<file path="config.mk">
export PLATFORM = ihp-sg13g2
export DESIGN_NAME = timer_status
export DESIGN_NICKNAME = d
export VERILOG_FILES = /design/src/rtl/timer_pkg.sv /design/src/rtl/timer_flag_w1c.sv /design/src/rtl/timer_status.sv
export SDC_FILE = /design/constraint.sdc
export NUM_CORES = 1
export LEC_CHECK = 0
export ABC_AREA = 1
export BUFFER_PORTS_ARGS = -buffer_cell sg13g2_buf_2
export CELL_PAD_IN_SITES_DETAIL_PLACEMENT = 0
export CELL_PAD_IN_SITES_GLOBAL_PLACEMENT = 1
export CORE_AREA = 18 18 81 84
export CTS_CLUSTER_SIZE = 6
export DETAILED_ROUTE_END_ITERATION = 7
export DIE_AREA = 0 0 99 102
export GPL_TIMING_DRIVEN = 0
export PLACE_DENSITY = 0.61
export SLEW_MARGIN = 20
export SYNTH_ARGS = -nofsm -noshare
export SYNTH_HDL_FRONTEND = slang
export SYNTH_SLANG_ARGS = --single-unit
export TNS_END_PERCENT = 100
</file>
<file path="constraint.sdc">
create_clock -name pclk -period 0.82 [get_ports pclk]
set_clock_uncertainty 0.1 [all_clocks]
set_input_delay 0.246 -clock pclk [delete_from_list [all_inputs] [get_ports pclk]]
set_output_delay 0.246 -clock pclk [all_outputs]
set_load 0.03 [all_outputs]
</file>
<file path="src/rtl/timer_pkg.sv">
// timer_pkg: shared widths and status-bit positions for the timer block.
package timer_pkg;
  localparam int TIMER_CNT_W = 8;
  localparam int TSR_OVF_BIT = 0;
  localparam int TSR_UDF_BIT = 1;
  localparam int TSR_CMP_BIT = 2;
  localparam int TSR_W = 3;
endpackage

</file>
<file path="src/rtl/timer_flag_w1c.sv">
// timer_flag_w1c: one sticky status flag, write-1-to-clear, set beats clear.
module timer_flag_w1c (
  input  logic pclk,
  input  logic preset_n,
  input  logic set,
  input  logic clr,
  output logic flag
);
  always_ff @(posedge pclk or negedge preset_n)
    if (!preset_n) flag <= 1'b0;
    else flag <= set | (flag & ~clr);
endmodule

</file>
<file path="src/rtl/timer_status.sv">
// timer_status: wrap detection, sticky W1C status flags and irq gating.
// Optional compare-match flag enabled by defining TIMER_CMP_MATCH_EN.
module timer_status
  import timer_pkg::*;
#(
  parameter int CNT_W = TIMER_CNT_W
) (
  input  logic             pclk,
  input  logic             preset_n,
  input  logic             en,
  input  logic             load,
  input  logic             count_enable,
  input  logic             updown,
  input  logic [CNT_W-1:0] cnt,
  input  logic [CNT_W-1:0] last_cnt,
  input  logic [CNT_W-1:0] tcmp,
  input  logic [TSR_W-1:0] tier,
  input  logic             tsr_wr,
  input  logic [TSR_W-1:0] tsr_wdata,
  output logic [TSR_W-1:0] tsr,
  output logic             irq_ovf,
  output logic             irq_udf,
  output logic             irq_cmp,
  output logic             irq
);
  logic step_d, dir_d;
  logic [TSR_W-1:0] det, clr;
  // Latched with the counter update so detection sees the step that produced cnt.
  always_ff @(posedge pclk or negedge preset_n)
    if (!preset_n) begin
      step_d <= 1'b0;
      dir_d  <= 1'b0;
    end else begin
      step_d <= en & count_enable & ~load;
      dir_d  <= updown;
    end
  assign det[TSR_OVF_BIT] = step_d & ~dir_d & (&last_cnt) & ~(|cnt);
  assign det[TSR_UDF_BIT] = step_d & dir_d & ~(|last_cnt) & (&cnt);
  assign clr = {TSR_W{tsr_wr}} & tsr_wdata;
  for (genvar i = 0; i < 2; i++) begin : g_flag
    timer_flag_w1c u_flag (.pclk(pclk), .preset_n(preset_n), .set(det[i]), .clr(clr[i]), .flag(tsr[i]));
  end
`ifdef TIMER_CMP_MATCH_EN
  assign det[TSR_CMP_BIT] = step_d & (cnt == tcmp);
  timer_flag_w1c u_cmp (.pclk(pclk), .preset_n(preset_n), .set(det[TSR_CMP_BIT]), .clr(clr[TSR_CMP_BIT]), .flag(tsr[TSR_CMP_BIT]));
`else
  logic unused_ok;
  assign det[TSR_CMP_BIT] = 1'b0;
  assign tsr[TSR_CMP_BIT] = 1'b0;
  assign unused_ok = ^{tcmp, clr[TSR_CMP_BIT], det[TSR_CMP_BIT]};
`endif
  assign irq_ovf = tsr[TSR_OVF_BIT] & tier[TSR_OVF_BIT];
  assign irq_udf = tsr[TSR_UDF_BIT] & tier[TSR_UDF_BIT];
  assign irq_cmp = tsr[TSR_CMP_BIT] & tier[TSR_CMP_BIT];
  assign irq = irq_ovf | irq_udf | irq_cmp;
endmodule
</file>
## After elaboration in Yosys (flattened, before gate mapping)

Cells that the tools add are included.

- Bitwise gates (word level): 22
- Reduce and logical (&&, ||, !) cells: 4

Operators with widths:

| cell | number |
|---|---|
| $reduce_and A8 Y1 | 2 |
| $reduce_or A8 Y1 | 2 |
| $and A1 B1 Y1 | 12 |
| $not A1 Y1 | 6 |
| $or A1 B1 Y1 | 3 |
| $and A2 B2 Y2 | 1 |

- Output and inout port bits: 7
- Word-level logic and storage cells: 30
- Input port bits: 37
- Flip-flop bits (word level): 4

## Depth between registers and ports, before layout

Gate-level depths: netlist (run 1).

- Depth in word-level cells: 5
- Gate-level depth with buffers: 6
- Depth with buffers taken out: 6

## Hierarchy

Synthesis (run 1) repeated with hierarchy kept, for this count alone.

- Cell total of the unflattened synthesis: 64
- Area total of the unflattened synthesis: 713.1 µm²

By module, submodules not included:

| module | area an instance (µm²) | seq. area each (µm²) | times used | cells an instance |
|---|---|---|---|---|
| timer_status | 546.1 | 98.0 | 1 | 54 |
| timer_flag_w1c | 83.5 | 49.0 | 2 | 5 |

## Least setup slack after synthesis (run 1)

Ideal clock, no wire load.

- Kind: input port to output port
- From: input tier[0]
- To: output irq
- Stages: 2
- Setup slack: 0.030 ns
- Arrival time: 0.444 ns
- Required time: 0.474 ns
- Path buffers: 0
- Cell sequence: nand2_1 nand2_1

- Longest elaborated chain between the ends: 2

RTL lines:

| what | RTL line | text |
|---|---|---|
| start: declaration | timer_status.sv:17 | `input logic [TSR_W-1:0] tier,` |
| $and A1 B1 Y1 | timer_status.sv:52 | `assign irq_ovf = tsr[TSR_OVF_BIT] & tier[TSR_OVF_BIT];` |
| $or A1 B1 Y1 | timer_status.sv:55 | `assign irq = irq_ovf \| irq_udf \| irq_cmp;` |
| end: declaration | timer_status.sv:24 | `output logic irq` |

Every way passes these cells.

## Worst setup path in the final report (run 1)

- From: register g_flag[0].u_flag.flag
- To: output irq

- Longest elaborated chain between the ends: 2

RTL lines:

| what | RTL line | text |
|---|---|---|
| start: declaration | timer_flag_w1c.sv:7 | `output logic flag` |
| start signal: assignment | timer_flag_w1c.sv:11 | `else flag <= set \| (flag & ~clr);` |
| $and A1 B1 Y1 | timer_status.sv:52 |  |
| $or A1 B1 Y1 | timer_status.sv:55 |  |

Every way passes these cells.

==> qor.csv, run 1 <==
stage,metric,value,unit
status,status,"complete, but fails checks",
status,violations,setup timing,
power_and_ir_drop,comb_power_share,0.159,
placed_design,place_congestion,0.485,
die,core,4010,um^2
worst_setup_path,startpoint_type,register,
synth,avgSynthCellArea,10.6,um^2
worst_setup_path,cp_cell_sequence,"nand2_2, nand2_2, buf_8",
finish,post_route_cells_drive_above_1_share,0.500,
clocking,cts.sinks,4,
die,die-area,10100,um^2
route,drc,0,
synth,synthMuxAreaShare,0,
power_and_ir_drop,leakage,193,nW
clocking,cts-root-buf,buf_2,
power_and_ir_drop,internal_power,0.000380,W
clocking,clk_latency,0.14,ns
synth,synth_comb_area_leader,simple AND/OR/NAND/NOR gates,
placed_design,placed_area,849,um^2
die,rows,17,
power_and_ir_drop,ir_drop,8.25,mV
clocking,clockBufferDepth,2,
power_and_ir_drop,power.sequential.fraction,0.584,
global_routing,grt_pass1_wl,2620,um
run,maxCapViolCount,0,
global_routing,grt.overflow.total,0,
timing,timing.final.ws_setup,-0.0543,ns
finish,regArea,200,um^2
clocking,clk_pin_slew,0.03,ns
synth,yosysWarnings,1,
timing,finalHoldViolations,0,
route,wl,1750,um
timing,worstMarginPinSlew,0.109,ns
power_and_ir_drop,swShare,0.174,
worst_setup_path,crit_fanout,3,
global_routing,grt_start_max_net_pins,5,
finish,fillers,299,
timing,finalSetupViolations,5,
synth,synth-compound-area-share,0,
die,die_h,102,um
timing,slew_headroom,0.957,
synth,synthXorXnorAreaFrac,0,
route,wl_per_cell,19.9,um
die,taps,0,
placed_design,hpwl,1520,um
hold_path,hold_path.class,primary input to register,
clocking,holdBufCountCts,0,
die,start_util,0.140,
route,drtIter0Drc,18,
worst_setup_path,required,0.47,ns
route,ant_nets,0,
placed_design,port_buffers,31,
power_and_ir_drop,power_frac_clock,0.257,
route,wl_metal4,2,um
finish,multi_input_area,314,um^2
timing,min_period,0.874,ns
timing,slew_viol_final,0,
finish,final_util,0.243,
worst_setup_path,cp.arrival,0.53,ns
power_and_ir_drop,power.density,473,nW/um^2
clocking,h-tree-depth,1,
clocking,cts_buffers,3,
finish,postLayoutCellArea,973,um^2
clocking,cts_tree,done,
worst_setup_path,path_common_cell,nand2_2,
route,dr.pass1.iters,2,
worst_setup_path,crit_slowest_cell,dfrbpq_2,
worst_setup_path,slowest_delay,0.19,ns
route,wl_metal2,974,um
power_and_ir_drop,p_switching,0.0000799,W
global_routing,antenna_found_initial,0,
die,die_w,99,um
worst_setup_path,end_kind,primary output,
route,dr_total_vias,378,
die,io_pins,44,
route,metal3_length,770,um
global_routing,grt_pass1_vias,439,
synth,synth-seq-cells,4,
finish,synthToLayoutAreaGrowth,73.5,%
worst_setup_path,path_class,register to primary output,
timing,fanout_violations,0,
global_routing,grt.total_usage,0.0256,
finish,nets,127,
synth,netlist_area,561,um^2
finish,antenna_cells,0,
route,viasPerCell,4.30,
timing,grt_setup_unrepaired,yes,
timing,period_share,1.07,
synth,synth-simple-area-share,0.534,
synth,synth_cell_types,12,
synth,yosysSeqAreaShare,0.350,
synth,netlist_instances,53,
timing,max_freq,1.14,GHz
[routing by layer]
layer	GRT usage	part of all wire	up-vias
Metal3	0.0409	0.44	2
Metal1	-	-	228
Metal2	0.0635	0.56	148
Metal5	0	0	-
Metal4	0	0.0011	0
[worst paths after layout]
check	from	end	slack, ns	cells after the start
max in group asynchronous	preset_n	dir_d$_DFF_PN0_	0.39	1
min reg2reg	g_flag[0].u_flag.flag$_DFF_PN0_	g_flag[0].u_flag.flag$_DFF_PN0_	0.21	2
max	g_flag[0].u_flag.flag$_DFF_PN0_	irq	-0.05	3
min	updown	dir_d$_DFF_PN0_	0.1	1
min in group asynchronous	preset_n	g_flag[0].u_flag.flag$_DFF_PN0_	0.21	1
max reg2reg	dir_d$_DFF_PN0_	g_flag[1].u_flag.flag$_DFF_PN0_	0.08	6
[Yosys cell counts, drive strengths merged]
master  number  area (um^2)
inv          5         29.0
dfrbpq       4          196
nor2        10         72.6
nand4        1         10.9
nand2b       1         9.07
nand2       21          152
nor2b        2         18.1
buf          4         29.0
nor3         2         18.1
nand3        2         18.1
tielo        1         7.26
[cells in the final DEF, fill, tap and decap left out]
| master | synthesis | final |
|---|---|---|
| buf_1 | 4 | 3 |
| buf_2 | 0 | 30 |
| buf_8 | 0 | 5 |
| dfrbpq_1 | 4 | 2 |
| dfrbpq_2 | 0 | 2 |
| inv_1 | 4 | 2 |
| inv_2 | 1 | 3 |
| nand2_1 | 21 | 17 |
| nand2_2 | 0 | 4 |
| nand2b_1 | 1 | 1 |
| nand3_1 | 2 | 2 |
| nand4_1 | 1 | 1 |
| nor2_1 | 10 | 10 |
| nor2b_1 | 2 | 2 |
| nor3_1 | 2 | 2 |
| tielo | 1 | 2 |
[layout make-up]
class                   instances  share of cell area
clock buffers                   3              0.0280
plain buffers                   4              0.0317
inverters                       5              0.0336
flip-flops and latches          4               0.205
repair buffers                 31               0.364
tie cells                       2              0.0149
multi-input cells              39               0.323
[state kept, by name, indices dropped and copies added (netlist names)]
signal              cells
dir_d                   1
g_flag.u_flag.flag      2
step_d                  1
[power groups by stage]
| stage | combinational [W] | clock (W) | sequential (W) |
|---|---|---|---|
| after detailed placement | 0.0000719 | 0 | 0.000270 |
| after floorplan | 0.0000222 | 0 | 0.000270 |
| after CTS | 0.0000727 | 0.000122 | 0.000268 |
| after global routing | 0.0000815 | 0.000138 | 0.000269 |
| after global placement | 0.0000701 | 0 | 0.000270 |
| final | 0.0000732 | 0.000118 | 0.000269 |
[timing repair]
action                                  CTS  global route
gates resized for setup                  17             1
pin swaps                                 0             0
endpoints found under the setup margin    5             6
setup buffers                             0             0
[kinds of logic (layout without fill, tap and decap cells)]
| logic type | after synthesis | count (layout) |
|---|---|---|
| AND/OR/NAND/NOR | 39 | 39 |
| buffers and inverters | 9 | 43 |
| flip-flops | 4 | 4 |
| other | 1 | 2 |
[per-stage QoR]
step / power [W] / TNS (ns) / setup WS [ns] / hold WS (ns) / instances
finish: 0.000460 / -0.159 / -0.0543 / 0.0991 / 88
global route: 0.000489 / -0.348 / -0.0897 / 0.0829 / 88
CTS: 0.000463 / -0.159 / -0.0487 / 0.0962 / 88
detailed placement: 0.000342 / -0.227 / -0.0571 / 0.200 / 85
global placement: 0.000340 / -0.206 / -0.0521 / 0.201 / 85
floorplan: 0.000292 / 0 / 0.0303 / 0.178 / 54
[critical path, delay by kind of cell (launching register included)]
family / cells / cell delay [ns]
simple gates: 2 / 0.12
buf+inv: 1 / 0.08
flops: 1 / 0.19
No activity file was read; power rests on OpenSTA's default activity.
==> run 2, diff against run 1 <==
--- a/config.mk
+++ b/config.mk
@@ -10,6 +10,7 @@
 export CELL_PAD_IN_SITES_DETAIL_PLACEMENT = 0
 export CELL_PAD_IN_SITES_GLOBAL_PLACEMENT = 1
 export CORE_AREA = 18 18 81 84
+export CTS_BUF_LIST = sg13g2_buf_16
 export CTS_CLUSTER_SIZE = 6
 export DETAILED_ROUTE_END_ITERATION = 7
 export DIE_AREA = 0 0 99 102
==> constraint.sdc (replaced) <==
create_clock -name pclk -period 0.85 [get_ports pclk]
set_clock_uncertainty 0.1 [all_clocks]
set_input_delay 0.255 -clock pclk [delete_from_list [all_inputs] [get_ports pclk]]
set_output_delay 0.255 -clock pclk [all_outputs]
set_load 0.03 [all_outputs]
==> run 2 against run 1 <==
Compared with the run above: the flow still finishes with violations (setup timing); clock power grew to 5.1 times the previous value; sequential power down 3%; combinational power is 0.8% higher; power rose by 100%; final cell count stayed put; critical path type is now primary input to primary output.
==> qor.csv, run 2 (synthesis gave the netlist of run 1 again) <==
stage,metric,value,unit
power_and_ir_drop,swShare,0.135,
timing,finalSetupViolations,1,
clocking,cts_buffers,3,
worst_setup_path,required,0.49,ns
clocking,cts-root-buf,buf_16,
timing,grt_setup_unrepaired,yes,
global_routing,grt_pass1_vias,443,
worst_setup_path,rr_endpoint,g_flag[1].u_flag.flag$_DFF_PN0_,
finish,final_common_cell,buf_2,
die,rows,17,
power_and_ir_drop,power.sequential.fraction,0.277,
power_and_ir_drop,power_frac_clock,0.645,
clocking,postCtsSetupBuffers,0,
hold_path,hp-start,updown,
timing,period_share,1.01,
global_routing,grt.overflow.total,0,
route,viasPerCell,4.19,
global_routing,antenna_found_initial,0,
global_routing,grt.total_usage,0.0260,
die,io_pins,44,
timing,worstMarginPinSlew,0.109,ns
power_and_ir_drop,ir_drop,15.8,mV
finish,layout_common_cells,"buf_2 (25), nand2_1 (18), nor2_1 (10), buf_8 (6), buf_1 (4)",
clocking,clk_pin_slew,0.02,ns
hold_path,min_to,dir_d$_DFF_PN0_,
finish,antenna_cells,0,
placed_design,port_buffers,31,
global_routing,globalRoutemetal2Util,0.0630,
worst_setup_path,r2r_slack,0.13,ns
placed_design,place_ws,-0.0397,ns
global_routing,grt_use_metal4,0,
placed_design,hpwl,1520,um
worst_setup_path,path_class,primary input to primary output,
timing,timing.final.ws_setup,-0.00816,ns
die,start_util,0.140,
power_and_ir_drop,leakage,189,nW
timing,min_period,0.858,ns
worst_setup_path,end_kind,primary output,
route,drtIter0Drc,22,
timing,hold_ws,0.129,ns
finish,reg.largest.list,"g_flag.u_flag.flag: 2 flops, dir_d: 1 flops, step_d: 1 flops",
clocking,clockBufferDepth,2,
worst_setup_path,startpoint_type,primary input,
route,dr_total_vias,369,
route,ant_nets,0,
power_and_ir_drop,internal_power,0.000813,W
placed_design,place_congestion,0.485,
timing,max_freq,1.17,GHz
die,die_w,99,um
power_and_ir_drop,power.density,862,nW/um^2
power_and_ir_drop,comb_power_share,0.079,
hold_path,hold_path.class,primary input to register,
worst_setup_path,worstReg2RegStart,dir_d$_DFF_PN0_,
clocking,holdBufCountCts,0,
clocking,cts.sinks,4,
route,drc,0,
finish,nets,127,
timing,slew_viol_final,0,
clocking,cts_tree,done,
route,wl,1770,um
finish,regMostFlops,g_flag.u_flag.flag,
worst_setup_path,crit_fanout,2,
power_and_ir_drop,p_switching,0.000127,W
finish,fillers,290,
die,taps,0,
timing,finalHoldViolations,0,
status,violations,setup timing,
global_routing,grt_util_metal3,0.0427,
finish,synthToLayoutAreaGrowth,94.5,%
finish,largest_reg_flops,2,
run,maxCapViolCount,0,
die,die-area,10100,um^2
finish,post_route_cells_drive_above_1_share,0.477,
die,core,4010,um^2
route,wl_per_cell,20.1,um
route,dr.pass1.iters,3,
status,status,"complete, but fails checks",
global_routing,grt_pass1_wl,2610,um
worst_setup_path,r2r_cells,6,
hold_path,worstHoldPathCells,1,
die,die_h,102,um
timing,slew_headroom,0.957,
timing,fanout_violations,0,
global_routing,grt_start_max_net_pins,5,
clocking,clk_latency,0.12,ns
clocking,h-tree-depth,1,
global_routing,top_usage_layer,Metal2,
worst_setup_path,cp.arrival,0.50,ns
-- run 2: changes by cell type in the layout (fill, tap and decap cells not counted) --
| cell | delta |
|---|---|
| buf_1 | +1 |
| buf_16 | +3 |
| buf_2 | -5 |
| buf_8 | +1 |
| nand2_1 | +1 |
| nand2_2 | -1 |
-- run 2: how the worst max path moves through the flow --
stage | from | endpoint | slack (ns) | depth (start not counted)
after floorplan | tier[0] | irq | 0.04 | 2
after global placement | tier[0] | irq | -0.04 | 4
after detailed placement | tier[0] | irq | -0.04 | 4
after CTS | tier[1] | irq_udf | -0.007 | 4
after global routing | g_flag[1].u_flag.flag$_DFF_PN0_ | irq | -0.03 | 3
final | tier[0] | irq | -0.008 | 4
-- run 2: what timing repair did --
action	in CTS	in global routing
gates resized for setup	11	6
pin swaps	1	0
setup endpoints to repair	3	5
-- run 2: routing by layer --
layer   share of wire  wire length (um)
Metal5              0                 0
Metal2           0.56               998
Metal3           0.44               769
Metal4              0                 0
-- run 2: power groups by stage --
stage	clock network, W	registers (W)	logic, W
floorplan	0	0.000261	0.0000214
global placement	0	0.000261	0.0000676
detailed placement	0	0.000261	0.0000694
CTS	0.000611	0.000260	0.0000701
global route	0.000627	0.000260	0.0000821
finish	0.000606	0.000260	0.0000738
-- run 2: critical path, stage by stage --
cell     delay [ns]
buf_2          0.06
nand2_2        0.05
nand2_2        0.06
buf_8          0.09
-- run 2: layout make-up --
type | count | area (um^2) | area share
buffer | 4 | 29.0 | 0.0266
clock buffer | 3 | 136 | 0.125
inverter | 5 | 32.7 | 0.0300
multi-input combinational | 39 | 310 | 0.285
sequential | 4 | 200 | 0.183
tie | 2 | 14.5 | 0.0133
timing repair buffer | 31 | 368 | 0.338
-- run 2: metrics by stage --
step | cells | TNS [ns] | power (W) | area (um^2) | utilization
floorplan | 54 | 0 | 0.000282 | 568 | -
global placement | 85 | -0.128 | 0.000328 | 849 | 0.212
detailed placement | 85 | -0.149 | 0.000330 | 849 | 0.212
CTS | 88 | -0.0101 | 0.000941 | 1050 | 0.261
global route | 88 | -0.0539 | 0.000970 | 1090 | 0.272
finish | 88 | -0.00816 | 0.000940 | 1090 | 0.272
==> run 3, diff against run 2 <==
--- a/config.mk
+++ b/config.mk
@@ -7,15 +7,14 @@
 export LEC_CHECK = 0
 export ABC_AREA = 1
 export BUFFER_PORTS_ARGS = -buffer_cell sg13g2_buf_2
-export CELL_PAD_IN_SITES_DETAIL_PLACEMENT = 0
-export CELL_PAD_IN_SITES_GLOBAL_PLACEMENT = 1
-export CORE_AREA = 18 18 81 84
+export CELL_PAD_IN_SITES_DETAIL_PLACEMENT = 1
+export CELL_PAD_IN_SITES_GLOBAL_PLACEMENT = 2
+export CORE_UTILIZATION = 14
 export CTS_BUF_LIST = sg13g2_buf_16
 export CTS_CLUSTER_SIZE = 6
 export DETAILED_ROUTE_END_ITERATION = 7
-export DIE_AREA = 0 0 99 102
 export GPL_TIMING_DRIVEN = 0
-export PLACE_DENSITY = 0.61
+export PLACE_DENSITY = 0.77
 export SLEW_MARGIN = 20
 export SYNTH_ARGS = -nofsm -noshare
 export SYNTH_HDL_FRONTEND = slang
==> run 3 against run 2 <==
Compared with the run above: the run still ends with setup timing unresolved; first-iteration DRC count fell by 50%; worst hold slack barely moved; sequential cell count unchanged; largest cell class unchanged; global-route usage rose by 0.13 points; die area is 4.3% lower.
==> qor.csv, run 3 (synthesis gave the netlist of run 1 again) <==
stage,metric,value,unit
status,status,"complete, but fails checks",
status,violations,setup timing,
hold_path,min_to,dir_d$_DFF_PN0_,
global_routing,grt_pass1_wl,2660,um
clocking,cts-root-buf,buf_16,
timing,fanout_violations,0,
die,start_util,0.147,
global_routing,grt.total_usage,0.0273,
route,dr.pass1.iters,2,
clocking,cts_tree,done,
clocking,clk_latency,0.12,ns
finish,antenna_cells,0,
global_routing,grt_start_max_net_pins,5,
power_and_ir_drop,ir_drop,4.95,mV
hold_path,worstHoldPathCells,1,
placed_design,port_buffers,31,
power_and_ir_drop,power.density,861,nW/um^2
clocking,h-tree-depth,1,
clocking,cts_buffers,3,
timing,slew_headroom,0.960,
placed_design,place_ws,-0.0436,ns
route,wl,1860,um
timing,grt_setup_unrepaired,yes,
clocking,cts.sinks,4,
worst_setup_path,path_common_cell,nand2_2,
die,die_h,98.3,um
die,io_pins,44,
global_routing,antenna_found_initial,0,
finish,post_route_cells_drive_above_1_share,0.489,
finish,fillers,299,
worst_setup_path,worstReg2RegStart,dir_d$_DFF_PN0_,
worst_setup_path,r2r_cells,6,
placed_design,hpwl,1670,um
clocking,clockBufferDepth,2,
route,dr_total_vias,372,
die,die_w,98.3,um
timing,finalHoldViolations,0,
worst_setup_path,startpoint_type,primary input,
finish,final_util,0.288,
timing,period_share,1.03,
placed_design,placed_area,849,um^2
route,ant_nets,0,
finish,reg.largest.list,"g_flag.u_flag.flag: 2 flops, dir_d: 1 flops, step_d: 1 flops",
finish,final_common_cell,buf_2,
finish,synthToLayoutAreaGrowth,95.1,%
hold_path,hold_path.class,primary input to register,
worst_setup_path,cp_cell_sequence,"buf_2, nand2_2, nand2_2, buf_8",
timing,max_freq,1.15,GHz
die,die-area,9660,um^2
worst_setup_path,rr_endpoint,g_flag[1].u_flag.flag$_DFF_PN0_,
hold_path,hp-start,updown,
timing,slew_viol_final,0,
worst_setup_path,r2r_slack,0.14,ns
route,drtIter0Drc,11,
clocking,holdBufCountCts,0,
timing,finalSetupViolations,2,
finish,postLayoutCellArea,1090,um^2
timing,worstMarginPinSlew,0.0998,ns
route,wl_per_cell,21.2,um
worst_setup_path,crit_slowest_cell,buf_8,
timing,timing.final.ws_setup,-0.0231,ns
route,drc,0,
run,maxCapViolCount,0,
worst_setup_path,path_class,primary input to primary output,
placed_design,place_congestion,0.508,
worst_setup_path,slowest_delay,0.09,ns
worst_setup_path,required,0.49,ns
timing,setup_tns,-0.0245,ns
finish,layout_common_cells,"buf_2 (25), nand2_1 (18), nor2_1 (10), buf_8 (6), buf_1 (4)",
worst_setup_path,cp.arrival,0.52,ns
worst_setup_path,end_kind,primary output,
die,rows,16,
finish,regMostFlops,g_flag.u_flag.flag,
route,viasPerCell,4.23,
finish,nets,127,
finish,largest_reg_flops,2,
die,taps,0,
worst_setup_path,crit_fanout,2,
timing,min_period,0.873,ns
clocking,postCtsSetupBuffers,0,
global_routing,grt_pass1_vias,377,
power_and_ir_drop,leakage,169,nW
clocking,clk_pin_slew,0.02,ns
global_routing,grt.overflow.total,0,
die,core,3800,um^2
-- run 3: timing repair --
item | CTS | global route
pin swaps | 1 | 2
setup endpoints to repair | 4 | 6
resized for setup | 12 | 7
-- run 3: power by group --
part           total [W]  internal [W]  switching, W
combinational  0.0000747     0.0000436     0.0000312
clock           0.000608      0.000511     0.0000967
sequential      0.000260      0.000259    0.00000112
-- run 3: worst max-delay path: cells and delay by family --
family                 cells  cell delay (ns)
buffers and inverters      2             0.15
and+or+nand+nor            2             0.11
-- run 3: how the worst max path moves through the flow --
stage | startpoint | to | depth (start not counted)
final | tier[1] | irq | 4
after detailed placement | cnt[4] | g_flag[0].u_flag.flag$_DFF_PN0_ | 6
after floorplan | tier[0] | irq | 2
after CTS | tier[1] | irq_udf | 4
after global placement | tier[0] | irq | 4
after global routing | g_flag[1].u_flag.flag$_DFF_PN0_ | irq | 3
-- run 3: through the flow --
stage	hold slack, ns	power [W]	instances
6_report	0.129	0.000943	88
5_1_grt	0.125	0.000972	88
4_1_cts	0.127	0.000950	88
3_5_place_dp	0.206	0.000332	85
3_3_place_gp	0.202	0.000328	85
2_1_floorplan	0.178	0.000282	54
-- run 3: per-layer routing --
metal   part of all wire  wire length [um]  global-route usage  vias to the layer above
Metal5                 0                 0                   0                        -
Metal4            0.0027                 5                   0                        0
Metal3              0.41               765              0.0395                        2
Metal2              0.59              1090              0.0742                      142
Metal1                 -                 -                   -                      228
-- run 3: layout make-up --
| class | instances | area (um^2) | share of cell area |
|---|---|---|---|
| buffer | 4 | 29.0 | 0.0265 |
| tie | 2 | 14.5 | 0.0133 |
| clock buffer | 3 | 136 | 0.124 |
| sequential | 4 | 200 | 0.182 |
| timing repair buffer | 31 | 368 | 0.337 |
| inverter | 5 | 32.7 | 0.0299 |
| multi-input combinational | 39 | 314 | 0.287 |
